This run uses the IHP SG13G2 PDK with a modified .lib file. The gates' delay, capacitance and power values were changed, so the results differ from those of the original IHP SG13G2. The other PDK files (.lef, .gds, wire RC) are unchanged.

===== src/rtl/uart_echo_fifo.sv =====
// rtl/uart_echo_fifo.sv - UART receiver feeding a FIFO that drives a UART transmitter (echo path)
`timescale 1ns/1ps
module uart_echo_fifo #(
  parameter int CLK_HZ     = 100_000_000,
  parameter int BIT_RATE   = 9600,
  parameter int DATA_BITS  = 8,
  parameter int PARITY     = 0,
  parameter int STOP_BITS  = 1,
  parameter int FIFO_DEPTH = 16
) (
  input  logic                          clk,
  input  logic                          reset,
  input  logic                          rx_i,
  output logic                          tx_o,
  input  logic                          tx_en_i,
  output logic                          busy_o,
  output logic [$clog2(FIFO_DEPTH):0]   fifo_level_o,
  output logic                          overrun_o,
  output logic                          frame_err_o,
  output logic                          parity_err_o
);

  localparam int CLK_PER_BIT = CLK_HZ / BIT_RATE;
  localparam int HALF_BIT    = CLK_PER_BIT / 2;
  localparam int STOP_CYC    = STOP_BITS * CLK_PER_BIT;
  localparam int CNT_W       = $clog2(STOP_CYC + 1);
  localparam int PTR_W       = $clog2(FIFO_DEPTH);
  localparam int LVL_W       = PTR_W + 1;

  localparam logic [CNT_W-1:0] HALF_LAST = CNT_W'(HALF_BIT - 1);
  localparam logic [CNT_W-1:0] BIT_LAST  = CNT_W'(CLK_PER_BIT - 1);
  localparam logic [CNT_W-1:0] STOP_LAST = CNT_W'(STOP_CYC - 1);
  localparam logic [3:0]       DATA_LAST = 4'(DATA_BITS - 1);

  // Parity bit value a transmitter would send for this word.
  function automatic logic parity_bit(input logic [DATA_BITS-1:0] d);
    return (PARITY == 1) ? ~(^d) : ^d;
  endfunction

  // ---------------------------------------------------------------- sync / arm
  logic       rx_meta, rx_sync, rx_prev, rx_armed;
  logic [1:0] flush;
  logic       rx_fall;

  // Arming waits until the synchroniser holds real line samples, so a line
  // held low through reset cannot masquerade as a start edge.
  always_ff @(posedge clk or posedge reset) begin
    if (reset) begin
      rx_meta  <= 1'b1;
      rx_sync  <= 1'b1;
      rx_prev  <= 1'b1;
      flush    <= 2'd0;
      rx_armed <= 1'b0;
    end else begin
      rx_meta <= rx_i;
      rx_sync <= rx_meta;
      rx_prev <= rx_sync;
      if (flush != 2'd2) flush <= flush + 2'd1;
      if (flush == 2'd2 && rx_sync) rx_armed <= 1'b1;
    end
  end

  assign rx_fall = rx_armed && rx_prev && !rx_sync;

  // ---------------------------------------------------------------- RX FSM
  typedef enum logic [2:0] {
    R_IDLE, R_START, R_DATA, R_PARITY, R_STOP, R_WAIT_HIGH
  } rx_state_t;

  rx_state_t              rx_state, rx_state_d;
  logic [CNT_W-1:0]       rx_cnt, rx_cnt_d;
  logic [3:0]             rx_bit, rx_bit_d;
  logic [DATA_BITS-1:0]   rx_shreg, rx_shreg_d;
  logic                   rx_par_bad, rx_par_bad_d;
  logic                   rx_tvalid;

  always_ff @(posedge clk or posedge reset) begin
    if (reset) begin
      rx_state   <= R_IDLE;
      rx_cnt     <= '0;
      rx_bit     <= '0;
      rx_shreg   <= '0;
      rx_par_bad <= 1'b0;
    end else begin
      rx_state   <= rx_state_d;
      rx_cnt     <= rx_cnt_d;
      rx_bit     <= rx_bit_d;
      rx_shreg   <= rx_shreg_d;
      rx_par_bad <= rx_par_bad_d;
    end
  end

  always_comb begin
    rx_state_d   = rx_state;
    rx_cnt_d     = rx_cnt + CNT_W'(1);
    rx_bit_d     = rx_bit;
    rx_shreg_d   = rx_shreg;
    rx_par_bad_d = rx_par_bad;
    rx_tvalid    = 1'b0;
    frame_err_o  = 1'b0;
    parity_err_o = 1'b0;
    case (rx_state)
      R_IDLE: begin
        rx_cnt_d = '0;
        if (rx_fall) begin
          rx_state_d   = R_START;
          rx_par_bad_d = 1'b0;
        end
      end
      R_START: begin
        if (rx_cnt == HALF_LAST) begin
          rx_cnt_d   = '0;
          rx_bit_d   = '0;
          rx_state_d = rx_sync ? R_IDLE : R_DATA;
        end
      end
      R_DATA: begin
        if (rx_cnt == BIT_LAST) begin
          rx_cnt_d   = '0;
          rx_shreg_d = {rx_sync, rx_shreg[DATA_BITS-1:1]};
          if (rx_bit == DATA_LAST)
            rx_state_d = (PARITY != 0) ? R_PARITY : R_STOP;
          else
            rx_bit_d = rx_bit + 4'd1;
        end
      end
      R_PARITY: begin
        if (rx_cnt == BIT_LAST) begin
          rx_cnt_d     = '0;
          rx_par_bad_d = (rx_sync != parity_bit(rx_shreg));
          rx_state_d   = R_STOP;
        end
      end
      R_STOP: begin
        if (rx_cnt == BIT_LAST) begin
          rx_cnt_d     = '0;
          parity_err_o = rx_par_bad;
          frame_err_o  = !rx_sync;
          rx_tvalid    = rx_sync && !rx_par_bad;
          rx_state_d   = rx_sync ? R_IDLE : R_WAIT_HIGH;
        end
      end
      R_WAIT_HIGH: begin
        rx_cnt_d = '0;
        if (rx_sync) rx_state_d = R_IDLE;
      end
      default: begin
        rx_cnt_d   = '0;
        rx_state_d = R_IDLE;
      end
    endcase
  end

  // ---------------------------------------------------------------- FIFO
  logic [DATA_BITS-1:0] mem [FIFO_DEPTH];
  logic [PTR_W-1:0]     wr_ptr, rd_ptr;
  logic [LVL_W-1:0]     level;
  logic                 fifo_full, fifo_tvalid, fifo_tready, wr_ok;
  logic [DATA_BITS-1:0] fifo_tdata;

  assign fifo_full    = (level == LVL_W'(FIFO_DEPTH));
  assign fifo_tvalid  = (level != '0);
  assign fifo_tdata   = mem[rd_ptr];
  // A full FIFO still takes a word when the transmitter pops in the same cycle.
  assign wr_ok        = rx_tvalid && (!fifo_full || fifo_tready);
  assign overrun_o    = rx_tvalid && !wr_ok;
  assign fifo_level_o = level;

  always_ff @(posedge clk or posedge reset) begin
    if (reset) begin
      wr_ptr <= '0;
      rd_ptr <= '0;
      level  <= '0;
    end else begin
      if (wr_ok)       wr_ptr <= wr_ptr + PTR_W'(1);
      if (fifo_tready) rd_ptr <= rd_ptr + PTR_W'(1);
      case ({wr_ok, fifo_tready})
        2'b10:   level <= level + LVL_W'(1);
        2'b01:   level <= level - LVL_W'(1);
        default: level <= level;
      endcase
    end
  end

  always_ff @(posedge clk) begin
    if (wr_ok) mem[wr_ptr] <= rx_shreg;
  end

  // ---------------------------------------------------------------- TX FSM
  typedef enum logic [2:0] {
    T_IDLE, T_START, T_DATA, T_PARITY, T_STOP
  } tx_state_t;

  tx_state_t            tx_state, tx_state_d;
  logic [CNT_W-1:0]     tx_cnt, tx_cnt_d;
  logic [3:0]           tx_bit, tx_bit_d;
  logic [DATA_BITS-1:0] tx_shreg, tx_shreg_d;
  logic                 tx_par, tx_par_d;
  logic                 tx_q, tx_d;

  always_ff @(posedge clk or posedge reset) begin
    if (reset) begin
      tx_state <= T_IDLE;
      tx_cnt   <= '0;
      tx_bit   <= '0;
      tx_shreg <= '0;
      tx_par   <= 1'b0;
      tx_q     <= 1'b1;
    end else begin
      tx_state <= tx_state_d;
      tx_cnt   <= tx_cnt_d;
      tx_bit   <= tx_bit_d;
      tx_shreg <= tx_shreg_d;
      tx_par   <= tx_par_d;
      tx_q     <= tx_d;
    end
  end

  // tx_o is registered so the pin never sees decode glitches.
  always_comb begin
    tx_state_d  = tx_state;
    tx_cnt_d    = tx_cnt + CNT_W'(1);
    tx_bit_d    = tx_bit;
    tx_shreg_d  = tx_shreg;
    tx_par_d    = tx_par;
    tx_d        = tx_q;
    fifo_tready = 1'b0;
    case (tx_state)
      T_IDLE: begin
        tx_cnt_d = '0;
        tx_d     = 1'b1;
        if (fifo_tvalid && tx_en_i) begin
          fifo_tready = 1'b1;
          tx_shreg_d  = fifo_tdata;
          tx_par_d    = parity_bit(fifo_tdata);
          tx_state_d  = T_START;
          tx_d        = 1'b0;
        end
      end
      T_START: begin
        if (tx_cnt == BIT_LAST) begin
          tx_cnt_d   = '0;
          tx_bit_d   = '0;
          tx_d       = tx_shreg[0];
          tx_state_d = T_DATA;
        end
      end
      T_DATA: begin
        if (tx_cnt == BIT_LAST) begin
          tx_cnt_d = '0;
          if (tx_bit == DATA_LAST) begin
            tx_state_d = (PARITY != 0) ? T_PARITY : T_STOP;
            tx_d       = (PARITY != 0) ? tx_par : 1'b1;
          end else begin
            tx_bit_d   = tx_bit + 4'd1;
            tx_shreg_d = {1'b0, tx_shreg[DATA_BITS-1:1]};
            tx_d       = tx_shreg[1];
          end
        end
      end
      T_PARITY: begin
        if (tx_cnt == BIT_LAST) begin
          tx_cnt_d   = '0;
          tx_d       = 1'b1;
          tx_state_d = T_STOP;
        end
      end
      T_STOP: begin
        if (tx_cnt == STOP_LAST) begin
          tx_cnt_d   = '0;
          tx_d       = 1'b1;
          tx_state_d = T_IDLE;
        end
      end
      default: begin
        tx_cnt_d   = '0;
        tx_d       = 1'b1;
        tx_state_d = T_IDLE;
      end
    endcase
  end

  assign tx_o   = tx_q;
  assign busy_o = (tx_state != T_IDLE);

endmodule


===== config.mk =====
export PLATFORM = ihp-sg13g2
export DESIGN_NAME = uart_echo_fifo
export DESIGN_NICKNAME = d
export VERILOG_FILES = /design/src/rtl/uart_echo_fifo.sv
export SDC_FILE = /design/constraint.sdc
export NUM_CORES = 1
export LEC_CHECK = 0
export BUFFER_PORTS_ARGS = -buffer_cell sg13g2_buf_2
export CORE_ASPECT_RATIO = 1.1
export CORE_MARGIN = 20
export CORE_UTILIZATION = 35
export DETAILED_ROUTE_END_ITERATION = 8
export LIB_FILES = /design/modified/sg13g2_stdcell_typ_1p20V_25C.lib
export PLACE_DENSITY_LB_ADDON = 0.12
export SYNTH_ARGS = -nofsm -noshare
export SYNTH_HDL_FRONTEND = slang
export SYNTH_SLANG_ARGS = --single-unit
export TNS_END_PERCENT = 30

===== constraint.sdc =====
create_clock -name clk -period 1.98 [get_ports clk]
set_input_delay 0.396 -clock clk [delete_from_list [all_inputs] [get_ports clk]]
set_output_delay 0.396 -clock clk [all_outputs]
set_load 0.01 [all_outputs]

===== ihp-sg13g2_excerpts/config.mk =====
# From ihp-sg13g2/config.mk (excerpt)
# A value set with ?= is a default, which the design's own settings replace.
export DONT_USE_CELLS += \
sg13g2_lgcp_1 \
sg13g2_sighold \
sg13g2_slgcp_1 \
sg13g2_dfrbp_2
export IO_PLACER_V ?= Metal2
export IO_PLACER_H ?= Metal3
export MIN_ROUTING_LAYER    ?= Metal2
export MAX_ROUTING_LAYER    ?= Metal5

===== ihp-sg13g2_excerpts/tech.lef =====
# From ihp-sg13g2/lef/sg13g2_tech.lef (excerpt)
LAYER Metal1
  TYPE ROUTING ;
  DIRECTION HORIZONTAL ;
  PITCH 0.42 ;
  WIDTH 0.16 ;
END Metal1
LAYER Metal2
  TYPE ROUTING ;
  DIRECTION VERTICAL ;
  PITCH 0.48 ;
  WIDTH 0.20 ;
END Metal2
LAYER Metal3
  TYPE ROUTING ;
  DIRECTION HORIZONTAL ;
  PITCH 0.42 ;
  WIDTH 0.20 ;
END Metal3
LAYER Metal4
  TYPE ROUTING ;
  DIRECTION VERTICAL ;
  PITCH 0.48 ;
  WIDTH 0.20 ;
END Metal4
LAYER Metal5
  TYPE ROUTING ;
  DIRECTION HORIZONTAL ;
  PITCH 0.42 ;
  WIDTH 0.20 ;
END Metal5
# From ihp-sg13g2/lef/sg13g2_stdcell.lef (excerpt)
SITE CoreSite
  CLASS CORE ;
  SIZE 0.48 BY 3.78 ;
END CoreSite

===== ihp-sg13g2_excerpts/setRC.tcl =====
# From ihp-sg13g2/setRC.tcl (excerpt)
# Resistance in kohm and capacitance in pF, per um of wire. Final timing uses extracted values instead.
set_layer_rc -layer Metal2 -resistance 2.53519E-03 -capacitance 1.69121E-04
set_layer_rc -layer Metal3 -resistance 1.54329E-03 -capacitance 1.82832E-04
set_layer_rc -layer Metal4 -resistance 6.31424E-04 -capacitance 1.66454E-04
set_layer_rc -layer Metal5 -resistance 6.84051E-04 -capacitance 8.57431E-05
set_wire_rc -signal -resistance 2.07259E-03 -capacitance 1.73072E-04
set_wire_rc -clock -resistance 2.48603E-03 -capacitance 1.44812E-04

===== ihp-sg13g2_excerpts/modified/cells.lib =====
/* modified .lib: these are not the original PDK's values */
/* An excerpt, not the whole library; the values are the modified ones that the flow read. It holds,
   for a selection of cell families, the type with the most instances after synthesis (run 1). It
   also covers part of the worst setup path after synthesis (run 1). Some of that path's arcs have
   their delay table, with only the index points near the path's slews and loads. The other tables
   are samples, cut to their first index points. Everything else is left out. */
/* /design/modified/sg13g2_stdcell_typ_1p20V_25C.lib (modified) */
library (sg13g2_stdcell_typ_1p20V_25C) {
  delay_model : table_lookup;
  capacitive_load_unit (1,pf);
  leakage_power_unit : "1pW";
  time_unit : "1ns";
  voltage_unit : "1V";
  nom_voltage : 1.2;
  power_lut_template (POWER_7x7ds1) {
    variable_1 : input_transition_time;
    variable_2 : total_output_net_capacitance;
  }
  lu_table_template (TIMING_DELAY_7x7ds1) {
    variable_1 : input_net_transition;
    variable_2 : total_output_net_capacitance;
  }
  power_lut_template (passive_POWER_7x1ds1) {
    variable_1 : input_transition_time;
  }
  cell (sg13g2_a21oi_1) {
    area : 9.072;
    cell_leakage_power : 50.3699;
    pin (Y) {
      direction : "output";
      function : "!((A1*A2)+B1)";
      max_capacitance : 0.3;
      timing () {
        related_pin : "A1";
        timing_sense : negative_unate;
        timing_type : combinational;
        cell_rise (TIMING_DELAY_7x7ds1) {
          index_1 ("0.0186, 0.0966, 0.174");
          index_2 ("0.001, 0.0234, 0.039");
          values ( \
            "0.0384664, 0.146536, 0.220364", \
            "0.0595712, 0.173153, 0.247328", \
            "0.071124, 0.195531, 0.270649" \
          );
        }
      }
    }
    pin (A1) {
      direction : "input";
      capacitance : 0.00235086;
      rise_capacitance : 0.00232902;
      fall_capacitance : 0.0023727;
    }
    pin (A2) {
      direction : "input";
      capacitance : 0.0023786;
      rise_capacitance : 0.00241474;
      fall_capacitance : 0.00234246;
    }
    pin (B1) {
      direction : "input";
      capacitance : 0.00224507;
      rise_capacitance : 0.00230006;
      fall_capacitance : 0.00219008;
    }
  }
  cell (sg13g2_and2_1) {
    area : 9.072;
    cell_leakage_power : 66.0528;
    pin (X) {
      direction : "output";
      function : "(A*B)";
      max_capacitance : 0.3;
    }
    pin (A) {
      direction : "input";
      capacitance : 0.00231373;
      rise_capacitance : 0.00231538;
      fall_capacitance : 0.00231207;
    }
    pin (B) {
      direction : "input";
      capacitance : 0.00230787;
      rise_capacitance : 0.00235644;
      fall_capacitance : 0.00225929;
    }
  }
  cell (sg13g2_and4_1) {
    area : 14.5152;
    pin (X) {
      direction : "output";
      function : "(A*B*C*D)";
      max_capacitance : 0.3;
      timing () {
        related_pin : "C";
        timing_sense : positive_unate;
        timing_type : combinational;
        cell_rise (TIMING_DELAY_7x7ds1) {
          index_1 ("0.0186, 0.0966, 0.174");
          index_2 ("0.001, 0.0234");
          values ( \
            "0.109898, 0.177303", \
            "0.132828, 0.200466", \
            "0.150304, 0.218873" \
          );
        }
      }
    }
    pin (A) {
      direction : "input";
      capacitance : 0.00215649;
      rise_capacitance : 0.00214432;
      fall_capacitance : 0.00216866;
    }
    pin (B) {
      direction : "input";
      capacitance : 0.00227117;
      rise_capacitance : 0.00230254;
      fall_capacitance : 0.00223979;
    }
    pin (C) {
      direction : "input";
      capacitance : 0.00226698;
      rise_capacitance : 0.00230682;
      fall_capacitance : 0.00222714;
    }
    pin (D) {
      direction : "input";
      capacitance : 0.00227423;
      rise_capacitance : 0.00232266;
      fall_capacitance : 0.00222579;
    }
  }
  cell (sg13g2_buf_1) {
    area : 7.2576;
    cell_leakage_power : 102.595;
    pin (X) {
      direction : "output";
      function : "A";
      max_capacitance : 0.3;
    }
    pin (A) {
      direction : "input";
      capacitance : 0.00192388;
      rise_capacitance : 0.00194882;
      fall_capacitance : 0.00189894;
    }
  }
  cell (sg13g2_buf_8) {
    area : 23.5872;
    pin (X) {
      direction : "output";
      function : "A";
      max_capacitance : 2.4;
      timing () {
        related_pin : "A";
        timing_sense : positive_unate;
        timing_type : combinational;
        cell_rise (TIMING_DELAY_7x7ds1) {
          index_1 ("0.0186, 0.0966");
          index_2 ("0.001, 0.1872, 0.312");
          values ( \
            "0.0514008, 0.118414, 0.158772", \
            "0.0861842, 0.154279, 0.1945" \
          );
        }
      }
    }
    pin (A) {
      direction : "input";
      capacitance : 0.00728091;
      rise_capacitance : 0.00740252;
      fall_capacitance : 0.00715931;
    }
  }
  cell (sg13g2_dfrbpq_1) {
    area : 48.9888;
    cell_leakage_power : 382.887;
    pin (Q) {
      direction : "output";
      function : "IQ";
      max_capacitance : 0.3;
      timing () {
        related_pin : "CLK";
        timing_sense : non_unate;
        timing_type : rising_edge;
        cell_rise (TIMING_DELAY_7x7ds1) {
          index_1 ("0.0186, 0.0966, 0.174");
          index_2 ("0.001, 0.0234");
          values ( \
            "0.106292, 0.150658", \
            "0.13184, 0.176597", \
            "0.149295, 0.19397" \
          );
        }
      }
    }
    pin (CLK) {
      direction : "input";
      capacitance : 0.00296356;
      rise_capacitance : 0.0031772;
      fall_capacitance : 0.0027143;
      internal_power () {
        rise_power (passive_POWER_7x1ds1) {
          index_1 ("0.0186, 0.0966");
          values ( \
            "0.00850604, 0.00820859" \
          );
        }
      }
    }
    pin (D) {
      direction : "input";
      capacitance : 0.00151899;
      rise_capacitance : 0.0015082;
      fall_capacitance : 0.0015298;
    }
    pin (RESET_B) {
      direction : "input";
      capacitance : 0.00544273;
      rise_capacitance : 0.00545335;
      fall_capacitance : 0.00543387;
    }
    ff (IQ,IQN) {
      clear : "RESET_B'";
      clocked_on : "CLK";
      next_state : "D";
    }
  }
  cell (sg13g2_inv_1) {
    area : 5.4432;
    cell_leakage_power : 30.2415;
    pin (Y) {
      direction : "output";
      function : "!(A)";
      max_capacitance : 0.3;
      timing () {
        related_pin : "A";
        timing_sense : negative_unate;
        timing_type : combinational;
        cell_rise (TIMING_DELAY_7x7ds1) {
          index_1 ("0.0186, 0.0966");
          index_2 ("0.001, 0.0234");
          values ( \
            "0.0143953, 0.0594278", \
            "0.0278834, 0.0891653" \
          );
        }
      }
    }
    pin (A) {
      direction : "input";
      capacitance : 0.00252336;
      rise_capacitance : 0.0025689;
      fall_capacitance : 0.00247782;
    }
  }
  cell (sg13g2_mux2_1) {
    area : 18.144;
    cell_leakage_power : 182.291;
    pin (X) {
      direction : "output";
      function : "(!S*A0)+(S*A1)";
      max_capacitance : 0.3;
      timing () {
        related_pin : "A0";
        timing_sense : positive_unate;
        timing_type : combinational;
        cell_rise (TIMING_DELAY_7x7ds1) {
          index_1 ("0.0186, 0.0966, 0.174");
          index_2 ("0.001, 0.0234, 0.039");
          values ( \
            "0.0653205, 0.123709, 0.160411", \
            "0.0946831, 0.153347, 0.190128", \
            "0.114664, 0.174066, 0.210966" \
          );
        }
      }
      internal_power () {
        related_pin : "S";
        rise_power (POWER_7x7ds1) {
          index_1 ("0.0186, 0.0966, 0.174");
          index_2 ("0.001, 0.0234");
          values ( \
            "0.0058999, 0.00614729", \
            "0.00584053, 0.00607537", \
            "0.00582025, 0.00600907" \
          );
        }
      }
    }
    pin (A0) {
      direction : "input";
      capacitance : 0.00255811;
      rise_capacitance : 0.00259717;
      fall_capacitance : 0.00251903;
    }
    pin (A1) {
      direction : "input";
      capacitance : 0.00265384;
      rise_capacitance : 0.00269275;
      fall_capacitance : 0.00261493;
    }
    pin (S) {
      direction : "input";
      capacitance : 0.00464629;
      rise_capacitance : 0.00468886;
      fall_capacitance : 0.00460371;
    }
  }
  cell (sg13g2_nand2_1) {
    area : 7.2576;
    cell_leakage_power : 73.9335;
    pin (Y) {
      direction : "output";
      function : "!(A*B)";
      max_capacitance : 0.3;
    }
    pin (A) {
      direction : "input";
      capacitance : 0.00256848;
      rise_capacitance : 0.0026056;
      fall_capacitance : 0.00253136;
    }
    pin (B) {
      direction : "input";
      capacitance : 0.00265053;
      rise_capacitance : 0.00275547;
      fall_capacitance : 0.00254558;
    }
  }
  cell (sg13g2_nand4_1) {
    area : 10.8864;
    pin (Y) {
      direction : "output";
      function : "!(A*B*C*D)";
      max_capacitance : 0.3;
      timing () {
        related_pin : "A";
        timing_sense : negative_unate;
        timing_type : combinational;
        cell_fall (TIMING_DELAY_7x7ds1) {
          index_1 ("0.0186, 0.0966");
          index_2 ("0.001, 0.0234, 0.039");
          values ( \
            "0.0531422, 0.219675, 0.333605", \
            "0.0774539, 0.250636, 0.364992" \
          );
        }
      }
    }
    pin (A) {
      direction : "input";
      capacitance : 0.00255522;
      rise_capacitance : 0.0025832;
      fall_capacitance : 0.00252723;
    }
    pin (B) {
      direction : "input";
      capacitance : 0.0026792;
      rise_capacitance : 0.00276521;
      fall_capacitance : 0.00259318;
    }
    pin (C) {
      direction : "input";
      capacitance : 0.00269587;
      rise_capacitance : 0.00279319;
      fall_capacitance : 0.00259855;
    }
    pin (D) {
      direction : "input";
      capacitance : 0.00266941;
      rise_capacitance : 0.00277793;
      fall_capacitance : 0.0025609;
    }
  }
  cell (sg13g2_nor2_1) {
    area : 7.2576;
    cell_leakage_power : 64.6803;
    pin (Y) {
      direction : "output";
      function : "!(A+B)";
      max_capacitance : 0.3;
    }
    pin (A) {
      direction : "input";
      capacitance : 0.00294946;
      rise_capacitance : 0.00292181;
      fall_capacitance : 0.0029771;
    }
    pin (B) {
      direction : "input";
      capacitance : 0.00283149;
      rise_capacitance : 0.00290299;
      fall_capacitance : 0.00275998;
    }
  }
  cell (sg13g2_nor2_2) {
    area : 10.8864;
    pin (Y) {
      direction : "output";
      function : "!(A+B)";
      max_capacitance : 0.3;
      timing () {
        related_pin : "A";
        timing_sense : negative_unate;
        timing_type : combinational;
        cell_rise (TIMING_DELAY_7x7ds1) {
          index_1 ("0.0186, 0.0966");
          index_2 ("0.001, 0.0234");
          values ( \
            "0.043728, 0.117885", \
            "0.0696282, 0.151957" \
          );
        }
      }
    }
    pin (A) {
      direction : "input";
      capacitance : 0.00562922;
      rise_capacitance : 0.00558487;
      fall_capacitance : 0.00567357;
    }
    pin (B) {
      direction : "input";
      capacitance : 0.00543619;
      rise_capacitance : 0.00557859;
      fall_capacitance : 0.00529378;
    }
  }
  cell (sg13g2_o21ai_1) {
    area : 9.072;
    cell_leakage_power : 68.3856;
    pin (Y) {
      direction : "output";
      function : "!((A1+A2)*B1)";
      max_capacitance : 0.3;
      timing () {
        related_pin : "A1";
        timing_sense : negative_unate;
        timing_type : combinational;
        cell_rise (TIMING_DELAY_7x7ds1) {
          index_1 ("0.0186, 0.0966");
          index_2 ("0.001, 0.0234");
          values ( \
            "0.0601573, 0.201264", \
            "0.0858135, 0.230429" \
          );
        }
      }
    }
    pin (A1) {
      direction : "input";
      capacitance : 0.00293325;
      rise_capacitance : 0.00301384;
      fall_capacitance : 0.00285266;
    }
    pin (A2) {
      direction : "input";
      capacitance : 0.00290632;
      rise_capacitance : 0.00306896;
      fall_capacitance : 0.00274368;
    }
    pin (B1) {
      direction : "input";
      capacitance : 0.00279238;
      rise_capacitance : 0.00287067;
      fall_capacitance : 0.00271409;
    }
  }
  cell (sg13g2_or3_1) {
    area : 12.7008;
    cell_leakage_power : 52.4269;
    pin (X) {
      direction : "output";
      function : "(A+B+C)";
      max_capacitance : 0.3;
    }
    pin (A) {
      direction : "input";
      capacitance : 0.00277583;
      rise_capacitance : 0.00278715;
      fall_capacitance : 0.00276452;
    }
    pin (B) {
      direction : "input";
      capacitance : 0.00270456;
      rise_capacitance : 0.00274389;
      fall_capacitance : 0.00266524;
    }
    pin (C) {
      direction : "input";
      capacitance : 0.0025713;
      rise_capacitance : 0.00267435;
      fall_capacitance : 0.00246825;
    }
  }
  cell (sg13g2_or4_1) {
    area : 14.5152;
    pin (X) {
      direction : "output";
      function : "(A+B+C+D)";
      max_capacitance : 0.3;
      timing () {
        related_pin : "C";
        timing_sense : positive_unate;
        timing_type : combinational;
        cell_fall (TIMING_DELAY_7x7ds1) {
          index_1 ("0.0186, 0.0966");
          index_2 ("0.001, 0.0234, 0.039");
          values ( \
            "0.211122, 0.321154, 0.374233", \
            "0.243669, 0.354512, 0.407375" \
          );
        }
      }
    }
    pin (A) {
      direction : "input";
      capacitance : 0.002769;
      rise_capacitance : 0.00278309;
      fall_capacitance : 0.00275491;
    }
    pin (B) {
      direction : "input";
      capacitance : 0.00267195;
      rise_capacitance : 0.00270951;
      fall_capacitance : 0.0026344;
    }
    pin (C) {
      direction : "input";
      capacitance : 0.0026369;
      rise_capacitance : 0.00269145;
      fall_capacitance : 0.00258236;
    }
    pin (D) {
      direction : "input";
      capacitance : 0.00254905;
      rise_capacitance : 0.00266063;
      fall_capacitance : 0.00243747;
    }
  }
  cell (sg13g2_tiehi) {
    area : 7.2576;
    cell_leakage_power : 37.1623;
    pin (L_HI) {
      direction : "output";
      function : "1";
    }
  }
  cell (sg13g2_xnor2_1) {
    area : 14.5152;
    cell_leakage_power : 177.238;
    pin (Y) {
      direction : "output";
      function : "!(A^B)";
      max_capacitance : 0.3;
      timing () {
        related_pin : "A";
        timing_sense : non_unate;
        timing_type : combinational;
        cell_rise (TIMING_DELAY_7x7ds1) {
          index_1 ("0.0186, 0.0966, 0.174");
          index_2 ("0.001, 0.0234");
          values ( \
            "0.0435169, 0.149132", \
            "0.0655502, 0.174866", \
            "0.0792378, 0.197094" \
          );
        }
      }
      internal_power () {
        related_pin : "B";
        rise_power (POWER_7x7ds1) {
          index_1 ("0.0186, 0.0966");
          index_2 ("0.001, 0.0234, 0.039");
          values ( \
            "0.00501144, 0.00499061, 0.00487691", \
            "0.00479901, 0.00489833, 0.00487419" \
          );
        }
      }
    }
    pin (A) {
      direction : "input";
      capacitance : 0.0059591;
      rise_capacitance : 0.00599428;
      fall_capacitance : 0.00592392;
    }
    pin (B) {
      direction : "input";
      capacitance : 0.00539361;
      rise_capacitance : 0.00541619;
      fall_capacitance : 0.00537103;
    }
  }
}

# results with the modified .lib
* Use of the excerpt's cells after synthesis (run 1)
** Cells by type
- dfrbpq_1 :: number 207, area of all instances 10140.7 µm²
- mux2_1 :: number 150, area of all instances 2721.6 µm²
- nor2_1 :: number 61, area of all instances 442.7 µm²
- buf_1 :: number 59, area of all instances 428.2 µm²
- o21ai_1 :: number 46, area of all instances 417.3 µm²
- nand2_1 :: number 33, area of all instances 239.5 µm²
- xnor2_1 :: number 32, area of all instances 464.5 µm²
- a21oi_1 :: number 21, area of all instances 190.5 µm²
- inv_1 :: number 21, area of all instances 114.3 µm²
- nand4_1 :: number 14, area of all instances 152.4 µm²
- and2_1 :: number 8, area of all instances 72.6 µm²
- or3_1 :: number 6, area of all instances 76.2 µm²
- and4_1 :: number 5, area of all instances 72.6 µm²
- buf_8 :: number 2, area of all instances 47.2 µm²
- nor2_2 :: number 2, area of all instances 21.8 µm²
- or4_1 :: number 1, area of all instances 14.5 µm²
- tiehi :: number 1, area of all instances 7.3 µm²
- types not in the excerpt (17) :: number 193, area of all instances 2686.6 µm²
- total :: number 862, area of all instances 18310.4 µm²

* Slew, load and delay along the worst setup path after synthesis (run 1)
Ideal clock, no wire load.
** Launch
- Path type :: register -> output
- Clock arrival at the launching flip-flop :: 0.0000 ns
** Arcs
- dfrbpq_1 :: pins CLK to Q, transitions rise to rise, slew at the input 0.0000 ns, fanout 1, load capacitance 0.0074 pF, cell delay 0.1128 ns
- buf_8 :: pins A to X, transitions rise to rise, slew at the input 0.0284 ns, fanout 5, load capacitance 0.0164 pF, cell delay 0.0613 ns
- nand4_1 :: pins A to Y, transitions rise to fall, slew at the input 0.0204 ns, fanout 1, load capacitance 0.0030 pF, cell delay 0.0687 ns
- buf_4 :: pins A to X, transitions fall to fall, slew at the input 0.0691 ns, fanout 8, load capacitance 0.0275 pF, cell delay 0.0968 ns
- or4_1 :: pins C to X, transitions fall to fall, slew at the input 0.0341 ns, fanout 2, load capacitance 0.0086 pF, cell delay 0.2552 ns
- nor2_2 :: pins A to Y, transitions fall to rise, slew at the input 0.0763 ns, fanout 6, load capacitance 0.0158 pF, cell delay 0.1157 ns
- and4_1 :: pins C to X, transitions rise to rise, slew at the input 0.1078 ns, fanout 1, load capacitance 0.0100 pF, cell delay 0.1626 ns
** End of the path
- Arrival time :: 0.8731 ns
- Required time :: 1.5840 ns
- Slack :: 0.7109 ns

# results with the modified .lib
==> impl_metrics.yaml, run 1 <==
global_routing:
  antenna_found_initial: 0
  grt_usage_pct: 5.60
  grt_max_degree: 9
  grt_pass1_vias: 6679
  globalRouteOverflowTotal: 0
  grt_pass1_wl_um: 46800
synth:
  yosysSeqAreaShare_pct: 55.4
  yosys_register_bits: 207
  netlist_instances: 862
  syn-cell-area_mm2: 0.0183
  synth.distinct_cells: 34
  syn_avg_cell_area_um2: 21.2
  synth-main-ff-cell: "dfrbpq_1"
  ys_warn_count: 1
cts:
  cts_tree: "built"
  clk_latency_ns: 0.26
  numCtsBuffers: 31
  postCtsSetupBuffers: 0
  cts_resized: 0
  hold_buffers: 0
  cts_root_buf: "buf_8"
  cts_num_sinks: 207
  clk_path_buf_depth: 3
  h-tree-depth: 2
  path_clk_slew_ns: 0.02
timing:
  slew_violations: 0
  setup_viol: 0
  drv_fanout: 0
  max_freq_mhz: 556
  finalHoldViolCount: 0
  setup_ws_ns: 0.180
  finalCritPeriodShare_pct: 90.9
  hold_slack_ns: 0.129
  worst_slew_margin_rel_pct: 83.8
  finalCriticalPeriod_ns: 1.80
  worstMarginPinSlew_ns: 0.406
  rsz0062_at_grt: "no"
  setup_tns_ns: 0
  skew_ns: 0.00452
die:
  die_h_um: 280
  rows: 62
  core-area_mm2: 0.0511
  dieArea_mm2: 0.0722
  ioPinCount: 14
  die_x_um: 258
  tap_cells: 0
  start_util_pct: 35.9
placement:
  place_congestion: 0.455
  pre_cts_slack_ns: 0.393
  io_buffers: 13
  hpwl_um: 21600
status:
  status: "completed"
flow_run:
  cap_viol_max_count: 0
setup_path:
  crit_chain: "nand4_1 -> buf_1 -> or4_1 -> nor2_2 -> and4_1 -> buf_2"
  cp-start-kind: "flop"
  arrival_ns: 1.40
  max_stage_delay_ns: 0.30
  crit_path_end_kind: "output pin"
  crit_buf_inv: 2
  path_delay_family: "simple AND/OR/NAND/NOR gates"
  critPathMaxFanout: 7
  crit_required_ns: 1.58
  crit_type: "reg2out"
  crit_path_top_delay_cell: "or4_1"
routing:
  num_vias: 6159
  firstDrtPassIters: 4
  vias_per_cell: 6.04
  wl_per_cell_um: 29.5
  ant_nets: 0
  drtIter0Drc: 201
  routed_wl_um: 30100
  drc: 0
finish:
  insertedDiodeCount: 0
  nNetsFinal: 1023
  area.growth.synth_to_final_pct: 11.9
  final_common_cell: "dfrbpq_1"
  final_cell_mix: "dfrbpq_1, mux2_1, tiehi"
  drive_gt1_share_pct: 5.10
  fillers: 3071
hold_path:
  hp-class: "reg2reg"
pwr:
  peakVddDrop_uv: 12900
  p_per_area_mw_per_mm2: 384
  leakagePower_nw: 1330
==> flip-flops by register name, indices dropped and copies added (netlist names), 2 cells and up <==
| name | count |
|---|---|
| tx_shreg | 8 |
| rx_shreg | 8 |
| rx_cnt | 14 |
| tx_bit | 4 |
| mem | 128 |
| tx_state | 3 |
| wr_ptr | 4 |
| rd_ptr | 4 |
| rx_bit | 4 |
| flush | 2 |
| fifo_level_o | 5 |
| tx_cnt | 14 |
| rx_state | 3 |
==> logic make-up after synthesis <==
logic type | Yosys count | share of synthesized area, %
flip-flops | 207 | 55.4
multiplexers | 173 | 19.6
AO/OA/AOI/OAI | 86 | 4.54
other | 1 | 0.0396
buffers and inverters | 112 | 5.09
XOR/XNOR | 49 | 3.88
AND/OR/NAND/NOR | 234 | 11.4
==> worst reg2reg max path, stage delays in order (launching register included) <==
cell and delay (ns):
dfrbpq_1 0.14, nand4_1 0.15, nor4_2 0.26, and3_1 0.16, and2_1 0.14, buf_1 0.16
nand4_1 0.11, buf_1 0.21, mux2_1 0.15
==> area by class of cell <==
cell class	count	area (µm²)	area share, %
Sequential cell	207	10100	49.5
Multi-Input combinational cell	542	7230	35.3
Clock buffer	34	1400	6.85
Tie cell	128	929	4.54
Timing Repair Buffer	88	664	3.24
Inverter	21	114	0.558
==> final timing paths <==
kind	slack, ns	start	cells past startpoint	to
worst max-delay path	0.18	rx_cnt[3]	6	parity_err_o
worst min-delay path	0.13	rx_meta	0	rx_sync
worst max register to register	0.43	rx_cnt[3]	8	mem[13][5]
worst min register to register	0.13	rx_meta	0	rx_sync
max in group asynchronous	1.09	reset	4	rx_shreg[3]
min in group asynchronous	0.35	reset	2	rx_bit[1]
==> synthesized netlist by cell type (2+ instances only) <==
| library cell | n | share of area (%) |
|---|---|---|
| xnor2_1 | 32 | 2.5 |
| buf_8 | 2 | 0.26 |
| nor3_1 | 14 | 0.69 |
| nor4_1 | 10 | 0.59 |
| xor2_1 | 17 | 1.3 |
| mux4_1 | 23 | 4.8 |
| and3_1 | 5 | 0.35 |
| nor2_1 | 61 | 2.4 |
| a22oi_1 | 13 | 0.77 |
| buf_2 | 17 | 0.84 |
| nor2_2 | 2 | 0.12 |
| and4_1 | 5 | 0.40 |
| nand2_1 | 33 | 1.3 |
| o21ai_1 | 46 | 2.3 |
| or2_1 | 6 | 0.30 |
| nand3_1 | 28 | 1.4 |
| mux2_1 | 150 | 15 |
| a221oi_1 | 3 | 0.24 |
| a21o_1 | 3 | 0.21 |
| buf_1 | 59 | 2.3 |
| inv_1 | 21 | 0.62 |
| buf_4 | 13 | 1.0 |
| or3_1 | 6 | 0.42 |
| nand2b_1 | 29 | 1.4 |
| a21oi_1 | 21 | 1.0 |
| and2_1 | 8 | 0.40 |
| nand4_1 | 14 | 0.83 |
| dfrbpq_1 | 207 | 55 |
| nor2b_1 | 9 | 0.45 |
==> power by group <==
group / switching, W / total [W] / internal [W]
clock network: 0.00119 / 0.00317 / 0.00198
logic: 0.000139 / 0.000218 / 0.0000789
registers: 0.0000618 / 0.00448 / 0.00442
total: 0.00139 / 0.00787 / 0.00648
==> per-stage QoR <==
stage	cells	area (µm²)	utilization [%]	power [W]
6_report	1020	20500	40.1	0.00787
5_1_grt	1020	20500	40.1	0.00812
4_1_cts	1020	20500	40.1	0.00794
3_5_place_dp	986	19100	37.4	0.00473
3_3_place_gp	986	19100	37.4	0.00473
2_1_floorplan	989	19200	-	0.00471
==> metal layers <==
layer	track usage [%]	up-vias	routed length [µm]
Metal1	-	3351	-
Metal2	13.5	2773	16000
Metal3	9.33	35	13800
Metal4	0	0	322
Metal5	0	-	0
(Power assumes the default switching activity.)
==> run 2, diff against run 1 <==
- ABC_AREA: default -> 1
# results with the modified .lib
==> impl_metrics.yaml, run 2 <==
status:
  status: "completed"
synth:
  synth.distinct_cells: 32
  ys_warn_count: 1
  syn_avg_cell_area_um2: 15.8
  yosysSeqAreaShare_pct: 55.6
  syn-cell-area_mm2: 0.0183
  netlist.area_leader.share_pct: 55.6
  synth-main-ff-cell: "dfrbpq_1"
  netlist_top_cells_count: "nand2_1, dfrbpq_1, o21ai_1"
  yosys_register_bits: 207
  yosys-top-cells-area: "dfrbpq_1, nand2_1, o21ai_1"
  yosysMostFrequentCell: "nand2_1"
  synth_area_leader_cell: "dfrbpq_1"
  netlist_instances: 1159
hold_path:
  hp-class: "reg2reg"
global_routing:
  grt_pass1_wl_um: 52700
  grt_pass1_vias: 8091
  globalRouteOverflowTotal: 0
  grt_use_metal4_pct: 0.0363
  grt.busiest_layer: "Metal2"
  grt_max_degree: 9
  gr-usage-metal3_pct: 10.4
  grt_usage_pct: 6.26
  antenna_found_initial: 0
  grt_use_metal2_pct: 15.1
finish:
  nNetsFinal: 1366
  drive_gt1_share_pct: 5.28
  insertedDiodeCount: 0
  largestRegisters: "mem: 128 flops, rx_cnt: 14 flops, tx_cnt: 14 flops"
  final_common_cell: "nand2_1"
  final_cell_mix: "nand2_1, dfrbpq_1, o21ai_1"
  regMostFlops: "mem"
  largest_reg_flops: 128
  area.growth.synth_to_final_pct: 13.4
  fillers: 3212
setup_path:
  crit_type: "reg2reg"
  crit_path_end_kind: "flop"
  cp-start-kind: "flop"
  arrival_ns: 1.69
  path_common_cell: "nand2_2"
  crit_required_ns: 2.15
  critPathMaxFanout: 8
  crit_chain: "nand2_2 -> inv_2 -> nand2_2 -> nor2_2 -> nand3_1 -> inv_1 -> nand2_2 -> inv_4 -> nand2_2 -> inv_4 -> nand3_1 -> buf_1 -> buf_1 -> o21ai_1"
  max_stage_delay_ns: 0.21
  crit_path_top_delay_cell: "nand3_1"
placement:
  hpwl_um: 25300
  io_buffers: 13
  place_congestion: 0.453
die:
  die_x_um: 258
  die_h_um: 280
  tap_cells: 0
  core-area_mm2: 0.0510
  ioPinCount: 14
  rows: 62
  start_util_pct: 35.8
  dieArea_mm2: 0.0720
cts:
  clk_latency_ns: 0.26
  clk_path_buf_depth: 3
  cts_tree: "built"
  path_clk_slew_ns: 0.02
  numCtsBuffers: 31
  cts_root_buf: "buf_8"
  hold_buffers: 0
  cts_num_sinks: 207
  postCtsSetupBuffers: 0
  h-tree-depth: 2
  cts_resized: 0
routing:
  vias_per_cell: 5.73
  dr_wl_metal4_um: 905
  drtIter0Drc: 291
  num_vias: 7812
  drt-metal2-wl_um: 17300
  firstDrtPassIters: 4
  routed_wl_um: 33600
  ant_nets: 0
  wl_per_cell_um: 24.7
  wl_metal3_um: 15400
  drc: 0
timing:
  slew_violations: 0
  rsz0062_at_grt: "no"
  setup_viol: 0
  skew_ns: 0.00996
  max_freq_mhz: 662
  hold_slack_ns: 0.129
  finalCritPeriodShare_pct: 76.3
  worst_slew_margin_rel_pct: 86.3
  finalCriticalPeriod_ns: 1.51
  drv_fanout: 0
  setup_tns_ns: 0
  worstMarginPinSlew_ns: 0.343
  finalHoldViolCount: 0
pwr:
  p_per_area_mw_per_mm2: 388
  peakVddDrop_uv: 10100
  leakagePower_nw: 1290
flow_run:
  cap_viol_max_count: 0
[run 2: changes by cell type in the layout (fill, tap and decap cells not counted), moves of 23 or more]
| cell | previous run | this run |
|---|---|---|
| a21oi_1 | 21 | 70 |
| buf_1 | 74 | 100 |
| o21ai_1 | 46 | 167 |
| nand2_1 | 33 | 241 |
| mux2_1 | 150 | 1 |
| nand3_1 | 28 | 102 |
| inv_1 | 21 | 94 |
| mux4_1 | 23 | 0 |
| nand2b_1 | 29 | 64 |
[run 2: power by group]
| part | total (W) | internal, W | switching, W |
|---|---|---|---|
| sequential | 0.00447 | 0.00443 | 0.0000371 |
| combinational | 0.000371 | 0.0000778 | 0.000293 |
| clock | 0.00319 | 0.00198 | 0.00121 |
[run 2: cells by family after synthesis]
family | synth area share [%]
multiplexers | 0.0994
AND/OR/NAND/NOR | 22.8
buffers and inverters | 7.06
AO/OA/AOI/OAI | 12.8
XOR/XNOR | 1.67
other | 0.0398
flip-flops | 55.6
[run 2: final cells by class]
cell class                 count  area [µm²]  share of cell area [%]
multi-input combinational    780        6820                    32.9
timing repair buffer         113         844                    4.08
sequential                   207       10100                    49.0
clock buffer                  34        1400                    6.77
tie                          128         929                    4.49
inverter                     101         570                    2.75
[run 2: final timing paths]
check	from	end	slack [ns]	cells after the start
setup / recovery	rx_cnt[0]	mem[13][2]	0.47	14
hold / removal	rx_meta	rx_sync	0.13	0
setup reg to reg	rx_cnt[0]	mem[13][2]	0.47	14
hold reg to reg	rx_meta	rx_sync	0.13	0
max in group asynchronous	reset	tx_shreg[6]	1.09	5
min in group asynchronous	reset	fifo_level_o[0]	0.33	2
[run 2: layer usage]
layer	vias to the layer above	part of all wire, %
Metal1	4239	-
Metal2	3486	52
Metal3	87	46
Metal4	0	2.7
Metal5	-	0
[run 2: per-stage QoR]
stage / setup WS (ns) / cell area, µm² / util [%] / cells / power [W]
6_report: 0.468 / 20700 / 40.6 / 1363 / 0.00803
5_1_grt: 0.289 / 20700 / 40.6 / 1363 / 0.00831
3_5_place_dp: 0.460 / 19300 / 37.9 / 1329 / 0.00488
2_1_floorplan: 0.470 / 19200 / - / 1286 / 0.00476
4_1_cts: 0.438 / 20700 / 40.6 / 1363 / 0.00810
3_3_place_gp: 0.468 / 19300 / 37.9 / 1329 / 0.00487
[run 2: worst max-delay path, delay by kind of cell (launching register included)]
kind,cells,cell delay (ns)
DFF,1,0.13
and+or+nand+nor,7,0.74
AOI/OAI and AO/OA,1,0.10
buffers and inverters,6,0.44
==> run 3, diff against run 2 <==
- clock period: 1.98 -> 1.4 ns (I/O delays scaled with it)
# results with the modified .lib
==> impl_metrics.yaml, run 3 (synthesis gave the netlist of run 2 again) <==
finish:
  final-seq-area_mm2: 0.0101
  largestRegisters: "mem: 128 flops, rx_cnt: 14 flops, tx_cnt: 14 flops"
  fin_cells: 1396
  multi_input_area_mm2: 0.00684
  fillers: 3186
  nNetsFinal: 1399
  drive_gt1_share_pct: 6.88
  final_common_cell: "nand2_1"
  regMostFlops: "mem"
  post-route-util_pct: 41.2
  insertedDiodeCount: 0
  area.growth.synth_to_final_pct: 15.1
  largest_reg_flops: 128
  final_cell_mix: "nand2_1, dfrbpq_1, o21ai_1"
setup_path:
  r2r_end: "fifo_level_o[3]"
  max_stage_delay_ns: 0.13
  reg2reg_depth: 13
  crit_required_ns: 1.12
  cp-start-kind: "flop"
  r2r-start: "fifo_level_o[2]"
  critPathMaxFanout: 4
  crit_type: "reg2out"
  arrival_ns: 1.04
  crit_chain: "nand2_2 -> inv_2 -> nand2_2 -> nor2_2 -> buf_8 -> nand2_1 -> inv_2 -> nand2_2 -> nor2_2 -> buf_2"
  crit_path_top_delay_cell: "dfrbpq_1"
  ff2ff_setup_slack_ns: 0.17
  crit_path_end_kind: "output pin"
  path_common_cell: "nand2_2"
pwr:
  leakagePower_nw: 1290
  peakVddDrop_uv: 10300
  finalPower_w: 0.0114
  p_per_area_mw_per_mm2: 540
routing:
  routed_wl_um: 33600
  vias_per_cell: 5.70
  drc: 0
  num_vias: 7952
  ant_nets: 0
  wl_per_cell_um: 24.1
  drtIter0Drc: 274
  firstDrtPassIters: 4
placement:
  pre_cts_slack_ns: 0.0128
  place_congestion: 0.453
  io_buffers: 13
  hpwl_um: 25100
  dp.cells: 1346
timing:
  finalCritPeriodShare_pct: 94.4
  max_freq_mhz: 756
  worstMarginPinSlew_ns: 0.340
  drv_fanout: 0
  worst_slew_margin_rel_pct: 86.5
  rsz0062_at_grt: "yes"
  skew_ns: 0.00449
  finalHoldViolCount: 0
  finalCriticalPeriod_ns: 1.32
  slew_violations: 0
  setup_ws_ns: 0.0777
  hold_slack_ns: 0.104
  setup_viol: 0
cts:
  cts_root_buf: "buf_8"
  hold_buffers: 0
  cts_tree: "built"
  clk_path_buf_depth: 3
  cts_num_sinks: 207
  h-tree-depth: 2
  path_clk_slew_ns: 0.02
  numCtsBuffers: 31
  clk_latency_ns: 0.26
global_routing:
  antenna_found_initial: 0
  grt_usage_pct: 6.17
  grt_pass1_wl_um: 52300
  globalRouteOverflowTotal: 0
  grt_max_degree: 9
  grt_pass1_vias: 8149
die:
  tap_cells: 0
  rows: 62
  start_util_pct: 35.8
  core-area_mm2: 0.0510
  die_h_um: 280
  die_x_um: 258
  ioPinCount: 14
  dieArea_mm2: 0.0720
hold_path:
  min_from: "rx_i"
  hp-class: "in2reg"
  min_to: "rx_meta"
  holdPathStages: 2
flow_run:
  cap_viol_max_count: 0
status:
  status: "completed"
[run 3: worst max-delay path by stage]
stage | startpoint | endpoint
after floorplan | reset | fifo_level_o[0]
final | rx_cnt[1] | overrun_o
after CTS | fifo_level_o[2] | tx_shreg[4]
after global routing | rx_cnt[4] | overrun_o
after global placement | fifo_level_o[2] | tx_shreg[4]
after detailed placement | fifo_level_o[2] | tx_shreg[4]
[run 3: where the power goes]
part           switching [W]  internal [W]
logic               0.000417      0.000116
registers          0.0000507       0.00627
clock network        0.00169       0.00280
total                0.00216       0.00919
[run 3: final cells by class]
cell class / count / share of cell area (%)
repair buffers: 146 / 5.35
clock buffers: 34 / 6.67
tie cells: 128 / 4.42
inverters: 101 / 2.75
multi-input cells: 780 / 32.5
flip-flops and latches: 207 / 48.3
[run 3: stage by stage]
step            TNS (ns)  area [µm²]
4_1_cts         -0.00631       20900
3_3_place_gp   -0.000680       19400
5_1_grt          -0.0455       21000
2_1_floorplan          0       19200
6_report               0       21000
3_5_place_dp           0       19400
[run 3: worst max-delay path, delay by kind of cell, from the launching register on]
family	cells	cell delay, ns
DFF	1	0.13
buffers and inverters	4	0.23
and+or+nand+nor	6	0.41
[run 3: routing by layer]
metal	routed length (µm)	vias to the layer above	share of wire, %	global-route usage, %
Metal1	-	4310	-	-
Metal4	411	0	1.2	0
Metal5	0	-	0	0
Metal2	18100	3586	54	15.1
Metal3	15100	56	45	10.1
[run 3: what timing repair did]
item                       in CTS  in global routing
resized for setup               3                 13
setup buffers                   0                 16
setup endpoints to repair       2                 73
pin swaps                       0                  4
hold endpoints to repair        0                  0
